<file path="src/rtl/active_list_recovery_walker_pkg.sv">
// Shared types and constants for the active list recovery walker.
package active_list_recovery_walker_pkg;

    // Default instantiation parameters (match the active list build).
    localparam int ENTRY_NUM_DEF = 64;
    localparam int WIDTH_DEF     = 4;
    localparam int DATA_BITS_DEF = 32;

    // Walker FSM encoding.
    typedef logic [1:0] walker_state_t;
    localparam logic [1:0] IDLE = 2'd0;
    localparam logic [1:0] WALK = 2'd1;
    localparam logic [1:0] DONE = 2'd2;

    // Counter and entry types at default parameters.
    typedef logic [$clog2(ENTRY_NUM_DEF+1)-1:0] walk_count_t;
    typedef logic [$clog2(WIDTH_DEF+1)-1:0]     pop_count_t;
    typedef walk_count_t                        active_list_count_t;
    typedef logic [DATA_BITS_DEF-1:0]           active_list_entry_t;

endpackage

</file>
<file path="src/rtl/active_list_recovery_walker_if.sv">
// Recovery-walk bus between the recovery manager / active list and the walker.
interface active_list_recovery_walker_if
    import active_list_recovery_walker_pkg::*;
#(
    parameter int ENTRY_NUM = ENTRY_NUM_DEF,
    parameter int WIDTH     = WIDTH_DEF,
    parameter int DATA_BITS = DATA_BITS_DEF
);
    localparam int CW = $clog2(ENTRY_NUM + 1);
    localparam int PW = $clog2(WIDTH + 1);

    logic                              start;
    logic [CW-1:0]                     entryNum;
    logic                              hold;
    logic [WIDTH-1:0][DATA_BITS-1:0]   readData;
    logic [PW-1:0]                     popTailNum;
    logic [WIDTH-1:0]                  restoreValid;
    logic [WIDTH-1:0][DATA_BITS-1:0]   restoreData;
    logic                              busy;
    logic                              done;

    modport master (
        output start, entryNum, hold, readData,
        input  popTailNum, restoreValid, restoreData, busy, done
    );

    modport slave (
        input  start, entryNum, hold, readData,
        output popTailNum, restoreValid, restoreData, busy, done
    );

endinterface

</file>
<file path="src/rtl/active_list_recovery_walker.sv">
// Pops squashed entries off the active list tail, up to WIDTH per cycle,
// and forwards them youngest-first to rename-map / free-list restore.
module active_list_recovery_walker
    import active_list_recovery_walker_pkg::*;
#(
    parameter int ENTRY_NUM = ENTRY_NUM_DEF,
    parameter int WIDTH     = WIDTH_DEF,
    parameter int DATA_BITS = DATA_BITS_DEF
) (
    input  logic                          clk,
    input  logic                          rst,
    active_list_recovery_walker_if.slave  bus
);
    localparam int CW = $clog2(ENTRY_NUM + 1);
    localparam int PW = $clog2(WIDTH + 1);

    walker_state_t  state;
    logic [CW-1:0]  remaining;
    logic [CW-1:0]  remaining_next;
    logic [CW-1:0]  entry_sat;
    logic [PW-1:0]  pop;
    logic           walking;

    // Out-of-range counts clamp to the list depth rather than over-popping.
    assign entry_sat = (bus.entryNum > CW'(ENTRY_NUM)) ? CW'(ENTRY_NUM) : bus.entryNum;

    // A restart suppresses the pop of the cycle it arrives in.
    assign walking        = (state == WALK) && !bus.hold && !bus.start;
    assign pop            = !walking ? '0 :
                            (remaining > CW'(WIDTH)) ? PW'(WIDTH) : PW'(remaining);
    assign remaining_next = remaining - CW'(pop);

    assign bus.popTailNum  = pop;
    assign bus.restoreData = bus.readData;
    assign bus.busy        = (state == WALK);
    assign bus.done        = (state == DONE);

    // Lane i is valid when it lies within this cycle's pop count.
    for (genvar i = 0; i < WIDTH; i++) begin : g_lane
        assign bus.restoreValid[i] = (PW'(i) < pop);
    end

    // Walk FSM and remaining-entry counter; start always wins.
    always_ff @(posedge clk or negedge rst) begin
        if (!rst) begin
            state     <= IDLE;
            remaining <= '0;
        end else if (bus.start) begin
            remaining <= entry_sat;
            state     <= (entry_sat == '0) ? DONE : WALK;
        end else begin
            case (state)
                WALK: begin
                    remaining <= remaining_next;
                    if (remaining_next == '0) state <= DONE;
                end
                DONE:    state <= IDLE;
                default: state <= IDLE;
            endcase
        end
    end

`ifndef RSD_SYNTHESIS
    logic [CW-1:0] popped_sum;
    logic [CW-1:0] walk_target;

    // Track entries popped since the latest start for the sum check.
    always_ff @(posedge clk or negedge rst) begin
        if (!rst) begin
            popped_sum  <= '0;
            walk_target <= '0;
        end else if (bus.start) begin
            popped_sum  <= '0;
            walk_target <= entry_sat;
        end else begin
            popped_sum  <= popped_sum + CW'(pop);
        end
    end

    // Range check on entryNum and exact-count check at completion.
    always @(posedge clk) begin
        if (rst) begin
            if (bus.start)
                assert (bus.entryNum <= CW'(ENTRY_NUM))
                    else $error("entryNum %0d exceeds ENTRY_NUM", bus.entryNum);
            if (state == DONE)
                assert (popped_sum == walk_target)
                    else $error("popped %0d entries, expected %0d", popped_sum, walk_target);
        end
    end
`endif

endmodule

</file>
<file path="src/flat_wrapper.sv">
// flat-port wrapper written by rule: the top's interface ports become plain ports
module active_list_recovery_walker_flat import active_list_recovery_walker_pkg::*;
#(
    parameter int ENTRY_NUM = ENTRY_NUM_DEF,
    parameter int WIDTH     = WIDTH_DEF,
    parameter int DATA_BITS = DATA_BITS_DEF
)
  (clk, rst, bus_start, bus_entryNum, bus_hold, bus_readData, bus_popTailNum, bus_restoreValid, bus_restoreData, bus_busy, bus_done);
  active_list_recovery_walker_if #(.ENTRY_NUM(ENTRY_NUM), .WIDTH(WIDTH), .DATA_BITS(DATA_BITS)) bus_i ();
  input  logic clk;
  input  logic rst;
  input wire logic [$bits(bus_i.start)-1:0] bus_start;
  input wire logic [$bits(bus_i.entryNum)-1:0] bus_entryNum;
  input wire logic [$bits(bus_i.hold)-1:0] bus_hold;
  input wire logic [$bits(bus_i.readData)-1:0] bus_readData;
  output wire logic [$bits(bus_i.popTailNum)-1:0] bus_popTailNum;
  output wire logic [$bits(bus_i.restoreValid)-1:0] bus_restoreValid;
  output wire logic [$bits(bus_i.restoreData)-1:0] bus_restoreData;
  output wire logic [$bits(bus_i.busy)-1:0] bus_busy;
  output wire logic [$bits(bus_i.done)-1:0] bus_done;
  assign bus_i.start = bus_start;
  assign bus_i.entryNum = bus_entryNum;
  assign bus_i.hold = bus_hold;
  assign bus_i.readData = bus_readData;
  assign bus_popTailNum = bus_i.popTailNum;
  assign bus_restoreValid = bus_i.restoreValid;
  assign bus_restoreData = bus_i.restoreData;
  assign bus_busy = bus_i.busy;
  assign bus_done = bus_i.done;
  active_list_recovery_walker #(.ENTRY_NUM(ENTRY_NUM), .WIDTH(WIDTH), .DATA_BITS(DATA_BITS)) u_core (.clk(clk), .rst(rst), .bus(bus_i));
endmodule
</file>
<file path="config.mk">
export PLATFORM = asap7
export DESIGN_NAME = active_list_recovery_walker_flat
export DESIGN_NICKNAME = d
export VERILOG_FILES = /design/src/rtl/active_list_recovery_walker_pkg.sv /design/src/rtl/active_list_recovery_walker_if.sv /design/src/rtl/active_list_recovery_walker.sv /design/src/flat_wrapper.sv
export SDC_FILE = /design/constraint.sdc
export NUM_CORES = 1
export LEC_CHECK = 0
export BUFFER_PORTS_ARGS = -buffer_cell BUFx4_ASAP7_75t_R
export CAP_MARGIN = 0
export CORE_UTILIZATION = 29
export CORNER = WC
export CTS_CLUSTER_DIAMETER = 30
export DETAILED_ROUTE_END_ITERATION = 6
export HOLD_SLACK_MARGIN = 15.0
export PLACE_DENSITY = 0.84
export SYNTH_ARGS = -nofsm -noshare
export SYNTH_HDL_FRONTEND = slang
export SYNTH_SLANG_ARGS = --single-unit
</file>
<file path="constraint.sdc">
# times in ps, capacitances in fF
create_clock -name clk -period 438 [get_ports clk]
set_input_delay 43.8 -clock clk [delete_from_list [all_inputs] [get_ports clk]]
set_output_delay 43.8 -clock clk [all_outputs]
set_load 2 [all_outputs]
</file>
==> results.toml, run 1 <==
[power_and_ir_drop]
p_sw_mw = 0.0227
comb_power_share = 0.460
intPower_mw = 0.0407
swShare = 0.357
p_leak_nw = 146
clkPwrFrac = 0.212
ir_drop_v = 0.000654
seq_power_share = 0.328
power_density_nw_per_um2 = 4460
total_power_mw = 0.0635

[route]
wirelength_um = 388
wl_m2_um = 84
wl_per_cell_um = 2.34
wl_m4_um = 88
drtPass1Iterations = 2
dr_wl_m3_um = 93
ant_nets = 0
drt_iter0_markers = 5
vias = 1051
top_layer_used = "M7"
drc_errors = 0
routed_via_density = 6.33

[sta]
maxSlewHeadroom = 0.709
worstMarginPinSlew_ps = 93.1
drv_slew = 0
rsz0062_at_grt = "no"
finalWorstSetupSlack_ps = 19.6
fin_tns_setup_ps = 0
hold_viol_final = 0
setup_viol = 0
timing.final.crit_share = 0.955
fin_crit_ps = 418
skew_ps = 4.02
fmax_mhz = 2390

[worst_hold_path]
hold_path_class = "primary input to flip-flop"

[outcome]
outcome = "finished clean"

[final_layout]
mostFrequentLayoutCells = "BUFx4, BUFx2, INVx1, DFFASRHQNx1, TIEHIx1"
mostFrequentLayoutCell = "BUFx4"
antenna_cells = 0
utilization = 0.225
layout-drive-gt1-share = 0.426
nets = 248
synthToLayoutAreaGrowth_pct = -26.3

[logic_synthesis]
synth_seq_cells = 9
synthFlopType = "DFFASRHQNx1"
syn_inst = 202
ys_types = 27
syn_area_sq_um = 19.3
synth-warning-count = 1
yosysSeqAreaShare = 0.176
async_flop_share = 1.00
synth.avg_cell_area_sq_um = 0.0958

[run]
drv_cap = 0

[critical_path]
slowest_delay_ps = 98
critical_path_arrival_ps = 375
path_class = "flip-flop to output port"
cpMaxStageDelayCell = "DFFASRHQNx1"
cp_max_fo = 6
crit_required_ps = 394
critPathCaptureType = "output port"
crit_path_start_kind = "flip-flop"
cp_cell_sequence = "AND4x2 -> AND2x2 -> NOR2x1 -> OR2x2 -> BUFx4"

[die]
die_w_um = 10.2
io_pins = 276
die_y_um = 10.2
num_rows = 29
initial_core_util = 0.305
coreArea_sq_um = 63.4
die-area_sq_um = 103

[clocking]
clkSlewWorstSetupHoldPaths_ps = 27
clk_path_buf_depth = 2
clkSinkCount = 9
root_buffer = "BUFx2"
cts_buffers = 3
tritoncts = "done"
clkLatencyLatePin_ps = 57
htree_levels = 1

[placed_design]
dp_hpwl_um = 319
port_buffers = 19
gp_congestion = 0.553
dp_slack_ps = 43.3

[grt]
grt-ovfl-total = 0
grt_pass1_vias = 987
grt_pass1_wl_um = 532
grt_max_degree = 10
grt_usage = 0.0443
power by group through the flow:
stage	combinational [mW]	sequential [mW]	clock, mW
4_1_cts	0.0285	0.0210	0.0138
6_report	0.0292	0.0208	0.0135
2_1_floorplan	0.0434	0.0222	0
3_3_place_gp	0.0274	0.0213	0
5_1_grt	0.0308	0.0210	0.0149
3_5_place_dp	0.0277	0.0213	0
kinds of logic (layout without fill, tap and decap cells):
logic type | Yosys count | count (layout) | share of synthesized area
AND/OR/NAND/NOR | 29 | 29 | 0.151
AO/OA/AOI/OAI | 20 | 20 | 0.127
other | 1 | 9 | 0.00226
buffers and inverters | 143 | 41 | 0.543
flip-flops | 9 | 9 | 0.176
synthesized netlist by cell type, types with 2 or more instances:
cell,count,share of area
OA211x2,4,0.024
OAI21x1,2,0.012
AO21x1,4,0.018
AND3x1,5,0.023
OR2x2,2,0.0090
OR3x1,2,0.0090
AND2x2,4,0.018
NOR2x1,6,0.027
OR4x1,2,0.011
NAND2x1,4,0.018
BUFx2,131,0.49
AOI21x1,3,0.018
AO221x1,2,0.015
AO32x1,2,0.012
INVx1,9,0.020
DFFASRHQNx1,9,0.18
layer usage:
| metal | GRT usage | vias to the layer above |
|---|---|---|
| M1 | - | 319 |
| M3 | 0.0474 | 78 |
| M4 | 0.0346 | 176 |
| M7 | 0.00405 | - |
| M2 | 0.0614 | 404 |
| M6 | 0.0394 | 2 |
| M5 | 0.0630 | 72 |
cell type report:
| type | instances | area (sq um) |
|---|---|---|
| clock buffer | 4 | 0.292 |
| fill | 274 | 49.2 |
| inverter | 10 | 0.539 |
| multi-input combinational | 49 | 5.41 |
| sequential | 9 | 3.41 |
| tap | 58 | 1.69 |
| tie | 9 | 0.394 |
| timing repair buffer | 27 | 2.52 |
sequential cells by signal (all words and copies together) (netlist names):
signal,count
u_core.state,2
u_core.remaining,7
timing repair:
action                                  CTS  global route
hold endpoints to repair                  9             0
gates resized for setup                   1             0
setup buffers                             1             2
pin swaps                                 1             0
endpoints found under the setup margin    3             3
hold buffers                              2             0
worst paths after layout:
path	endpoint	start	cells after the start	slack, ps
max in group asynchronous	u_core.remaining[0]	rst	3	379
min in group asynchronous	u_core.state[0]	rst	3	38
min reg2reg	u_core.remaining[6]	u_core.remaining[6]	2	113
max	bus_restoreValid[1]	u_core.remaining[6]	5	20
max reg2reg	u_core.state[1]	u_core.state[0]	5	44
min	u_core.remaining[4]	bus_start	2	21
critical path: cells and delay by family, from the launching register on:
family | cells | cell delay, ps
simple gates | 4 | 178
flops | 1 | 98
buf+inv | 1 | 41
stage by stage:
step | instance area, sq um | hold slack [ps] | instances
2_1_floorplan | 19.7 | 15.6 | 210
3_3_place_gp | 13.6 | 49.7 | 157
3_5_place_dp | 13.6 | 49.9 | 157
4_1_cts | 14.1 | 19.8 | 164
5_1_grt | 14.3 | 17.4 | 166
6_report | 14.3 | 20.9 | 166
No activity file was read; power rests on OpenSTA's default activity.
==> run 2, diff against run 1 <==
RECOVER_POWER = 100   (was unset)
==> results.toml, run 2 (synthesis gave the netlist of run 1 again) <==
[outcome]
outcome = "finished clean"

[die]
num_rows = 29
die_w_um = 10.2
initial_core_util = 0.305
io_pins = 276
die_y_um = 10.2
die-area_sq_um = 103
coreArea_sq_um = 63.4

[clocking]
cts_buffers = 3
clkSlewWorstSetupHoldPaths_ps = 27
clk_path_buf_depth = 2
root_buffer = "BUFx2"
tritoncts = "done"
htree_levels = 1
clkSinkCount = 9
clkLatencyLatePin_ps = 57

[sta]
fmax_mhz = 2390
setup_viol = 0
hold_viol_final = 0
rsz0062_at_grt = "no"
worstMarginPinSlew_ps = 93.0
drv_slew = 0
fin_tns_setup_ps = 0
skew_ps = 4.05
fin_crit_ps = 419
maxSlewHeadroom = 0.709
timing.final.crit_share = 0.956

[grt]
grt_pass1_wl_um = 532
grt_max_degree = 10
grt_pass1_vias = 987
grt_usage = 0.0443
grt-ovfl-total = 0

[critical_path]
slowest_delay_ps = 98
cpMaxStageDelayCell = "DFFASRHQNx1"
crit_required_ps = 394
crit_path_start_kind = "flip-flop"
path_class = "flip-flop to output port"
r2r_slack_ps = 36
critical_path_arrival_ps = 375
cp_max_fo = 6
cp_cell_sequence = "AND4x2 -> AND2x2 -> NOR2x1 -> OR2x2 -> BUFx4"
worstPathBufferInverterCount = 1
critPathCaptureType = "output port"
path_delay_family = "simple AND/OR/NAND/NOR gates"

[power_and_ir_drop]
p_leak_nw = 143
power_density_nw_per_um2 = 4470
ir_drop_v = 0.000651

[route]
wirelength_um = 389
ant_nets = 0
drc_errors = 0
drt_iter0_markers = 13
drtPass1Iterations = 2
wl_per_cell_um = 2.34
vias = 1053
routed_via_density = 6.34

[final_layout]
top_regs = "u_core.remaining x7, u_core.state x2"
synthToLayoutAreaGrowth_pct = -26.9
nets = 248
mostFrequentLayoutCells = "BUFx4, BUFx2, INVx1, DFFASRHQNx1, TIEHIx1"
design_area_sq_um = 14.1
mostFrequentLayoutCell = "BUFx4"
layout-drive-gt1-share = 0.417
top_register = "u_core.remaining"
largest_register_ffs = 7
utilization = 0.223
antenna_cells = 0

[placed_design]
dpl-instance-area_sq_um = 13.6
dp_hpwl_um = 319
gp_congestion = 0.553
port_buffers = 19

[run]
drv_cap = 0

[worst_hold_path]
hold_path_class = "primary input to flip-flop"
## run 2: changes by cell type in the layout (fill, tap and decap cells not counted)
| cell | before | now |
|---|---|---|
| AND3x4 | 1 | 0 |
| AND3x1 | 5 | 6 |
## run 2: through the flow
stage | cells | worst slack [ps] | hold WS [ps] | power [mW]
floorplan | 210 | 32.9 | 15.6 | 0.0656
global placement | 157 | 50.1 | 49.7 | 0.0486
detailed placement | 157 | 43.3 | 49.9 | 0.0491
CTS | 164 | 4.79 | 19.8 | 0.0633
global route | 166 | 2.23 | 17.4 | 0.0663
finish | 166 | 19.5 | 20.7 | 0.0633
## run 2: repair_timing
action                                  CTS  global route
gates resized for setup                   1             0
endpoints found under the setup margin    3             3
setup buffers                             1             2
endpoints found under the hold margin     9             0
pin swaps                                 1             0
hold buffers                              2             0
## run 2: layout make-up
class / count / area (sq um)
Tie cell: 9 / 0.394
Sequential cell: 9 / 3.41
Multi-Input combinational cell: 49 / 5.29
Timing Repair Buffer: 27 / 2.52
Clock buffer: 4 / 0.292
Inverter: 10 / 0.539
Tap cell: 58 / 1.69
Fill cell: 274 / 49.3
## run 2: path summary, 6_finish.rpt
| kind | from | to | cells after the start |
|---|---|---|---|
| min reg2reg | u_core.remaining[6] | u_core.remaining[6] | 2 |
| max reg2reg | u_core.state[0] | u_core.remaining[5] | 5 |
| max in group asynchronous | rst | u_core.remaining[0] | 3 |
| min | bus_start | u_core.remaining[4] | 2 |
| max | u_core.remaining[6] | bus_restoreValid[1] | 5 |
| min in group asynchronous | rst | u_core.state[0] | 3 |
## run 2: power by group
part / switching, mW / internal [mW]
combinational: 0.0138 / 0.0150
clock: 0.00634 / 0.00717
sequential: 0.00245 / 0.0184
total: 0.0226 / 0.0405
## run 2: layer usage
layer  share of wire  track usage  up-vias  routed length [um]
M1                 -            -      319                   -
M2              0.22       0.0614      406                  84
M3              0.24       0.0474       78                  94
M4              0.23       0.0346      176                  89
M5              0.23       0.0630       72                  91
M6             0.067       0.0394        2                  26
M7            0.0077      0.00405        -                   3
